<file path="src/rtl/fifo_ctrl.sv">
// FIFO control: strobes, binary addresses, occupancy and sticky error flags.
// The memory stage owns the data and its timing; this block only steers it.
module fifo_ctrl #(
  parameter int a_heigth = 4
) (
  input  logic                     clk,
  input  logic                     rst_n,
  input  logic                     wr_req,
  input  logic                     rd_req,
  output logic                     write,
  output logic                     read,
  output logic [(1<<a_heigth)-1:0] write_pointer,
  output logic [(1<<a_heigth)-1:0] read_pointer,
  output logic                     full,
  output logic                     empty,
  output logic [a_heigth:0]        count,
  output logic                     overflow,
  output logic                     underflow
);
  localparam int PW = 1 << a_heigth;
  localparam logic [a_heigth-1:0] A_ONE = 1;
  localparam logic [a_heigth:0]   C_ONE = 1;
  localparam logic [a_heigth:0]   C_D   = (a_heigth+1)'(PW);

  logic [a_heigth-1:0] wr_addr, rd_addr;

  assign full  = (count == C_D);
  assign empty = (count == '0);

  // rst_n gates the strobes so a held request cannot leak out during reset
  assign write = wr_req & ~full  & rst_n;
  assign read  = rd_req & ~empty & rst_n;

  assign write_pointer = PW'(wr_addr);
  assign read_pointer  = PW'(rd_addr);

  always_ff @(posedge clk or negedge rst_n) begin
    if (!rst_n) begin
      wr_addr   <= '0;
      rd_addr   <= '0;
      count     <= '0;
      overflow  <= 1'b0;
      underflow <= 1'b0;
    end else begin
      if (write) wr_addr <= wr_addr + A_ONE;
      if (read)  rd_addr <= rd_addr + A_ONE;
      unique case ({write, read})
        2'b10:   count <= count + C_ONE;
        2'b01:   count <= count - C_ONE;
        default: count <= count;
      endcase
      if (wr_req && full)  overflow  <= 1'b1;
      if (rd_req && empty) underflow <= 1'b1;
    end
  end
endmodule

</file>
<file path="config.mk">
export PLATFORM = asap7
export DESIGN_NAME = fifo_ctrl
export DESIGN_NICKNAME = d
export VERILOG_FILES = /design/src/rtl/fifo_ctrl.sv
export SDC_FILE = /design/constraint.sdc
export NUM_CORES = 1
export LEC_CHECK = 0
export ABC_AREA = 1
export BUFFER_PORTS_ARGS = -buffer_cell BUFx2_ASAP7_75t_R
export CAP_MARGIN = 20
export CORE_MARGIN = 1
export CORE_UTILIZATION = 45
export CORNER = WC
export DETAILED_ROUTE_END_ITERATION = 12
export PLACE_DENSITY = 0.77
export SLEW_MARGIN = 0
export SYNTH_ARGS = -nofsm -noshare
export SYNTH_HDL_FRONTEND = slang
export SYNTH_SLANG_ARGS = --single-unit
</file>
<file path="constraint.sdc">
# times in ps, capacitances in fF
create_clock -name clk -period 550 [get_ports clk]
set_input_delay 110 -clock clk [delete_from_list [all_inputs] [get_ports clk]]
set_output_delay 110 -clock clk [all_outputs]
set_load 5 [all_outputs]
</file>
==> Flow_metrics.wiki, run 1 <==
{| class="wikitable"
! Metric !! Value
|-
| RSZ-0062 raised after global routing || no
|-
| Post-synth top flop || DFFASRHQNx1_ASAP7_75t_R
|-
| Ranking of synthesized cells by instance count || BUFx2_ASAP7_75t_R (24), INVx1_ASAP7_75t_R (22), DFFASRHQNx1_ASAP7_75t_R (15)
|-
| Number of nets with antenna violations after detailed routing || 0
|-
| Maximum number of pins on one net before global-route repair || 10
|-
| Final clock period utilization by the worst path || 0.9428
|-
| First-pass iteration count of the detailed router || 2
|-
| Smallest hold slack || 63.21 ps
|-
| Startpoint of the lowest-slack register-to-register path || count[0]$_DFFE_PN0P_
|-
| Post-synthesis instance area || 15.92 sq um
|-
| Share of the core filled with cells || 0.5706
|-
| Kind of start point of the critical path || register
|-
| Upper clock frequency limit || 1929 MHz
|-
| Total half-perimeter wirelength after legalization and detailed placement || 227.6 um
|-
| Cell area power density || 9856 nW/um^2
|-
| Detailed Route Iter0 Violations || 18
|-
| Clk Latency, worst-skew pair || 64 ps
|-
| Worst setup skew after layout || 4.763 ps
|-
| Fraction of final layout cells with drive strength greater than 1 || 0.2899
|-
| Count of mapped cells out of synthesis || 124
|-
| TritonCTS clock tree || done
|-
| Vias after detailed routing || 1018
|-
| Count of H-tree levels built during CTS || 1
|-
| Maximum VDD drop || 5.486 mV
|-
| Crit path time final || 518.5 ps
|-
| Number of global-route vias before repair || 1036
|-
| Post-layout instance count excluding filler cells || 211
|-
| Type of the most critical hold path || in2async
|-
| Sink count of the clock tree || 15
|-
| DIE AREA || 63.17 sq um
|-
| Wire length of the first global-routing pass || 433 um
|-
| Number of antenna repair diodes || 0
|-
| Area fraction of the dominant cell type after synthesis || 0.3571
|-
| CTS root buf || BUFx2_ASAP7_75t_R
|-
| Library cells used by synthesis || 24
|-
| Biggest fanout along the worst timing path || 4
|-
| Number of buffers added by the clock tree synthesis step || 3
|-
| Area Overhead vs Synth || 19.60%
|-
| Per-cell routed wire length || 1.218 um
|-
| Wirelength, routed || 257 um
|-
| Sequential cell area fraction in the yosys report || 0.3571
|-
| Async set or reset register ratio after synthesis || 1.000
|-
| Clock transition at the registers of the reported paths || 42 ps
|-
| Placeable Area || 33.37 sq um
|-
| YS warnings || 1
|-
| Remaining global-route overflow || 0
|-
| Post-route setup slack || 31.47 ps
|-
| Worst-case setup slack after placement || 16.96 ps
|-
| Cell type with the largest total area after synthesis || DFFASRHQNx1_ASAP7_75t_R
|-
| Maximum count of clock buffers along a single path || 2
|-
| Crit. End Element || register
|-
| Die Width || 7.948 um
|-
| GRT Resource Usage Total || 0.05522
|-
| Post-Route Setup TNS || 0 ps
|-
| Flops & latches, synth || 15
|-
| Leakage power || 153.3 nW
|-
| Number of fill cells || 206
|-
| Most used standard cell by instance count after synthesis || BUFx2_ASAP7_75t_R
|-
| I/O pins || 47
|-
| Worst-margin pin slew || 106.7 ps
|-
| Max-capacitance violation count || 0
|-
| # setup viols final || 0
|-
| Chip Height || 7.948 um
|-
| Slack of the worst reg-to-reg path || 31 ps
|-
| Critical setup path kind || reg2reg
|-
| Ranking of synthesized cells by area || DFFASRHQNx1_ASAP7_75t_R (36%), BUFx2_ASAP7_75t_R (11%), XOR2x2_ASAP7_75t_R (8.1%)
|-
| Quantity of I/O buffers inserted on ports || 22
|-
| Placement Rows || 21
|-
| DRC viols || 0
|-
| Result of the run || finished, final reports clean
|-
| Max-slew violations || 0
|-
| Initial cell density of the core || 0.4770
|-
| Required time reported for the critical path endpoint || 588 ps
|-
| Placed Cells incl. Taps || 205
|-
| Per-instance average area after synthesis || 0.1284 sq um
|-
| Arrival time worst endpoint || 557 ps
|-
| Final-stage net count || 176
|-
| Weighted congestion at the end of routability-driven global placement || 0.4650
|-
| Rel. slew slack || 0.6667
|-
| Average vias per placed instance || 4.825
|-
| Hold violation count in the final report || 0
|-
| Startpoint of the worst setup timing path || count[0]$_DFFE_PN0P_
|}
==> worst paths after layout <==
kind	cells past startpoint	end
max	11	count[3]$_DFFE_PN0P_
min	2	underflow$_DFFE_PN0P_
max reg2reg	11	count[3]$_DFFE_PN0P_
min reg2reg	2	underflow$_DFFE_PN0P_
max in group asynchronous	2	count[0]$_DFFE_PN0P_
min in group clk	2	overflow$_DFFE_PN0P_
==> power breakdown <==
part / switching [mW] / internal, mW / leakage [nW]
logic: 0.0711 / 0.0455 / 113
clock network: 0.00810 / 0.00575 / 3.77
registers: 0.0121 / 0.0449 / 36.7
==> cell families after synthesis <==
| family | count (synthesis) | synth area share |
|---|---|---|
| buf+inv | 50 | 0.2125 |
| simple gates | 31 | 0.2015 |
| flops | 15 | 0.3571 |
| compound gates | 14 | 0.09524 |
| xor+xnor | 10 | 0.1026 |
| fa+ha+maj | 2 | 0.02564 |
| other cells | 2 | 0.005495 |
==> per-layer routing <==
metal / routed length, um / global-route usage
M7: 0 / 0
M6: 0 / 0
M5: 24 / 0.03187
M4: 33 / 0.02801
M3: 125 / 0.1145
M2: 73 / 0.09750
==> sequential cells by signal, indices dropped and copies added (netlist names) <==
| signal | cells |
|---|---|
| count | 5 |
| rd_addr | 4 |
| wr_addr | 4 |
| overflow | 1 |
| underflow | 1 |
==> cells in the final DEF, fill, tap and decap left out <==
cell,count
NOR3x1_ASAP7_75t_R,3
NAND2x2_ASAP7_75t_R,1
XOR2x1_ASAP7_75t_R,1
FAx1_ASAP7_75t_R,2
NOR2x1_ASAP7_75t_R,10
OAI21x1_ASAP7_75t_R,5
TIELOx1_ASAP7_75t_R,24
OR3x1_ASAP7_75t_R,2
DFFASRHQNx1_ASAP7_75t_R,15
NAND3x1_ASAP7_75t_R,3
AO21x1_ASAP7_75t_R,4
BUFx2_ASAP7_75t_R,35
INVx1_ASAP7_75t_R,22
AND3x1_ASAP7_75t_R,1
TIEHIx1_ASAP7_75t_R,15
INVx8_ASAP7_75t_R,1
AOI21x1_ASAP7_75t_R,5
AND2x2_ASAP7_75t_R,4
NAND2x1_ASAP7_75t_R,7
XOR2x2_ASAP7_75t_R,8
XNOR2x1_ASAP7_75t_R,1
==> repair_timing <==
action                     4_1_cts  5_1_grt
setup buffers                    0        2
gates resized for setup          0        0
hold buffers                     0        0
setup endpoints to repair        0        1
==> worst max-delay path: stages (launching register included) <==
cell and delay [ps]:
DFFASRHQNx1_ASAP7_75t_R 117, NAND2x1_ASAP7_75t_R 35, NOR2x1_ASAP7_75t_R 29, AOI21x1_ASAP7_75t_R 31, NOR2x1_ASAP7_75t_R 40, FAx1_ASAP7_75t_R 39, INVx1_ASAP7_75t_R 38, FAx1_ASAP7_75t_R 53
INVx1_ASAP7_75t_R 29, AOI21x1_ASAP7_75t_R 31, NOR3x1_ASAP7_75t_R 31, NOR2x1_ASAP7_75t_R 19
==> metrics by stage <==
step | total power, mW | cell area (sq um)
6_report | 0.1877 | 19.04
4_1_cts | 0.1872 | 18.90
3_5_place_dp | 0.1739 | 18.60
2_1_floorplan | 0.1545 | 17.54
5_1_grt | 0.1952 | 19.04
3_3_place_gp | 0.1717 | 18.60
==> layout make-up <==
cell class / instances / area [sq um] / area share
Timing Repair Buffer: 31 / 2.260 / 0.1187
Tap cell: 42 / 1.225 / 0.06432
Tie cell: 39 / 1.706 / 0.08959
Sequential cell: 15 / 5.686 / 0.2986
Clock buffer: 4 / 0.2916 / 0.01531
Multi-Input combinational cell: 57 / 6.765 / 0.3553
Inverter: 23 / 1.108 / 0.05819
No activity file was read; power rests on OpenSTA's default activity.
==> run 2: changes to the inputs <==
--- a/config.mk
+++ b/config.mk
@@ -9,10 +9,10 @@
 export BUFFER_PORTS_ARGS = -buffer_cell BUFx2_ASAP7_75t_R
 export CAP_MARGIN = 20
 export CORE_MARGIN = 1
-export CORE_UTILIZATION = 45
+export CORE_UTILIZATION = 54
 export CORNER = WC
 export DETAILED_ROUTE_END_ITERATION = 12
-export PLACE_DENSITY = 0.77
+export PLACE_DENSITY = 0.86
 export SLEW_MARGIN = 0
 export SYNTH_ARGS = -nofsm -noshare
 export SYNTH_HDL_FRONTEND = slang
==> constraint.sdc (replaced) <==
# times in ps, capacitances in fF
create_clock -name clk -period 620 [get_ports clk]
set_input_delay 124 -clock clk [delete_from_list [all_inputs] [get_ports clk]]
set_output_delay 124 -clock clk [all_outputs]
set_load 5 [all_outputs]
==> run 2 against run 1 <==
  * Die area decreased by 13%
  * Critical path depth unchanged
  * Power decreased by 13%
  * Cell count decreased by 5.2%
  * Highest routed layer unchanged
==> Flow_metrics.wiki, run 2 (synthesis results as in run 1) <==
{| class="wikitable"
! Metric !! Value
|-
| Crit. End Element || register
|-
| Crit path time final || 593.7 ps (+75.14 ps)
|-
| Placed Cells incl. Taps || 196 (-4.4%)
|-
| Die Width || 7.429 um (-6.5%)
|-
| Cell with the biggest individual delay on the critical path || DFFASRHQNx1_ASAP7_75t_R
|-
| Type of the most critical hold path || in2async
|-
| Rel. slew slack || 0.4949 (-0.1718)
|-
| Wirelength, routed || 257 um (unchanged)
|-
| Max incr delay on CP || 125 ps (+8 ps)
|-
| Register with the highest flop count || count
|-
| Per-cell routed wire length || 1.285 um (+5.5%)
|-
| Upper clock frequency limit || 1684 MHz (-13%)
|-
| Critical setup path kind || reg2reg
|-
| Number of nets with antenna violations after detailed routing || 0 (unchanged)
|-
| TritonCTS clock tree || done
|-
| Worst setup skew after layout || 6.174 ps (+1.411 ps)
|-
| Max FFs per register || 5 (unchanged)
|-
| Quantity of I/O buffers inserted on ports || 22 (unchanged)
|-
| Placeable Area || 27.70 sq um (-17%)
|-
| Clock transition at the registers of the reported paths || 41 ps (about the same)
|-
| Wire length of the first global-routing pass || 415 um (-4.2%)
|-
| Largest registers ranked by flip-flop count || count (5), rd_addr (4), wr_addr (4)
|-
| Weighted congestion at the end of routability-driven global placement || 0.4855 (+4.4%)
|-
| Cell area power density || 8912 nW/um^2 (-9.6%)
|-
| Final-stage net count || 169 (-4.0%)
|-
| Chip Height || 7.429 um (-6.5%)
|-
| Result of the run || finished, final reports clean
|-
| Leakage power || 145.8 nW (-4.9%)
|-
| I/O pins || 47 (unchanged)
|-
| Fraction of final layout cells with drive strength greater than 1 || 0.2593 (-0.03068)
|-
| Cells resized by post-CTS repair || 0 (unchanged)
|-
| Sink count of the clock tree || 15 (unchanged)
|-
| Maximum number of pins on one net before global-route repair || 11 (+1)
|-
| Vias after detailed routing || 966 (-5.1%)
|-
| DIE AREA || 55.19 sq um (-13%)
|-
| Placement Rows || 19 (-9.5%)
|-
| Post-layout instance count excluding filler cells || 200 (-5.2%)
|-
| Number of global-route vias before repair || 988 (-4.6%)
|-
| Maximum count of clock buffers along a single path || 2 (unchanged)
|-
| Max-capacitance violation count || 0 (unchanged)
|-
| Number of buffers added by the clock tree synthesis step || 3 (unchanged)
|-
| Maximum VDD drop || 4.957 mV (-9.6%)
|-
| Required time reported for the critical path endpoint || 661 ps (+73 ps)
|-
| Hold violation count in the final report || 0 (unchanged)
|-
| Post-CTS setup buffer count || 0 (unchanged)
|-
| CTS root buf || BUFx2_ASAP7_75t_R
|-
| Post-Route Setup TNS || 0 ps (unchanged)
|-
| Kind of start point of the critical path || register
|-
| Commonest non-fill, non-tap cell in the layout || BUFx2_ASAP7_75t_R
|-
| Max-slew violations || 0 (unchanged)
|-
| Detailed Route Iter0 Violations || 2 (-16)
|-
| Hold buffer count at CTS || 0 (unchanged)
|-
| Arrival time worst endpoint || 635 ps (+78 ps)
|-
| Initial cell density of the core || 0.5747 (+0.09768)
|-
| Count of H-tree levels built during CTS || 1 (unchanged)
|-
| Commonest cells after routing, fill and taps aside || BUFx2_ASAP7_75t_R (28), TIELOx1_ASAP7_75t_R (24), INVx1_ASAP7_75t_R (22), DFFASRHQNx1_ASAP7_75t_R (15), TIEHIx1_ASAP7_75t_R (15)
|-
| # setup viols final || 0 (unchanged)
|-
| Worst-margin pin slew || 161.6 ps (+54.99 ps)
|-
| Average vias per placed instance || 4.830 (+0.11%)
|-
| Smallest hold slack || 52.33 ps (-10.88 ps)
|-
| Biggest fanout along the worst timing path || 4 (unchanged)
|-
| Remaining global-route overflow || 0 (unchanged)
|-
| Final clock period utilization by the worst path || 0.9575 (+0.01476)
|-
| Cells along the critical path || AND2x2 -> NAND2x1 -> OAI21x1 -> NOR2x1 -> FAx1 -> INVx1 -> FAx1 -> INVx1 -> AOI21x1 -> NOR3x1 -> NOR2x1
|-
| Clk Latency, worst-skew pair || 64 ps (about the same)
|-
| Area Overhead vs Synth || 15.66%
|-
| GRT Resource Usage Total || 0.05742 (+0.002194)
|-
| DRC viols || 0 (unchanged)
|-
| RSZ-0062 raised after global routing || no
|-
| Number of antenna repair diodes || 0 (unchanged)
|-
| First-pass iteration count of the detailed router || 2 (unchanged)
|-
| Total half-perimeter wirelength after legalization and detailed placement || 227.7 um (about the same)
|}
-- run 2: changes by cell type in the layout (fill, tap and decap cells not counted), sizes merged --
cell  delta
BUF      -7
-- run 2: final timing paths --
path                                       start                     to  slack [ps]  depth (start not counted)
max                         count[3]$_DFFE_PN0P_   count[3]$_DFFE_PN0P_          26                         11
min                                        rst_n   overflow$_DFFE_PN0P_          52                          1
max reg2reg                 count[3]$_DFFE_PN0P_   count[3]$_DFFE_PN0P_          26                         11
min reg2reg                underflow$_DFFE_PN0P_  underflow$_DFFE_PN0P_          97                          2
max in group asynchronous                  rst_n   count[0]$_DFFE_PN0P_         483                          2
min in group clk                          wr_req   overflow$_DFFE_PN0P_          87                          2
-- run 2: final cells by class --
cell class / instances / area (sq um)
Tap cell: 38 / 1.108
Multi-Input combinational cell: 57 / 6.765
Inverter: 23 / 1.108
Clock buffer: 4 / 0.2916
Timing Repair Buffer: 24 / 1.750
Sequential cell: 15 / 5.686
Fill cell: 168 / 9.287
Tie cell: 39 / 1.706
-- run 2: metal layers --
layer	global-route usage	share of wire	up-vias	routed length, um
M4	0.01957	0.10	26	26
M6	0	0	0	0
M2	0.1126	0.35	493	89
M5	0.04508	0.086	0	22
M7	0	0	-	0
M3	0.1072	0.46	76	118
M1	-	-	371	-
-- run 2: power breakdown --
group	internal, mW	switching [mW]	total [mW]
sequential	0.0399	0.0128	0.0527
combinational	0.0381	0.0612	0.0995
clock	0.00509	0.00683	0.0119
total	0.0831	0.0809	0.164
-- run 2: critical path: cells and delay by family (launching register included) --
kind                     cells  cell delay (ps)
flip-flops                   1              125
adder cells (fa/ha/maj)      2              101
buffers and inverters        2               72
AO/OA/AOI/OAI                2               85
AND/OR/NAND/NOR              5              187
-- run 2: metrics by stage --
step                      utilization  total power [mW]  worst slack [ps]  area, sq um
after floorplan                     -            0.1371             74.55        17.54
after CTS                      0.6647            0.1651             32.55        18.41
after global placement         0.6542            0.1510             52.73        18.12
after global routing           0.6647            0.1698             8.695        18.41
final                          0.6647            0.1641             26.33        18.41
after detailed placement       0.6542            0.1534             31.50        18.12
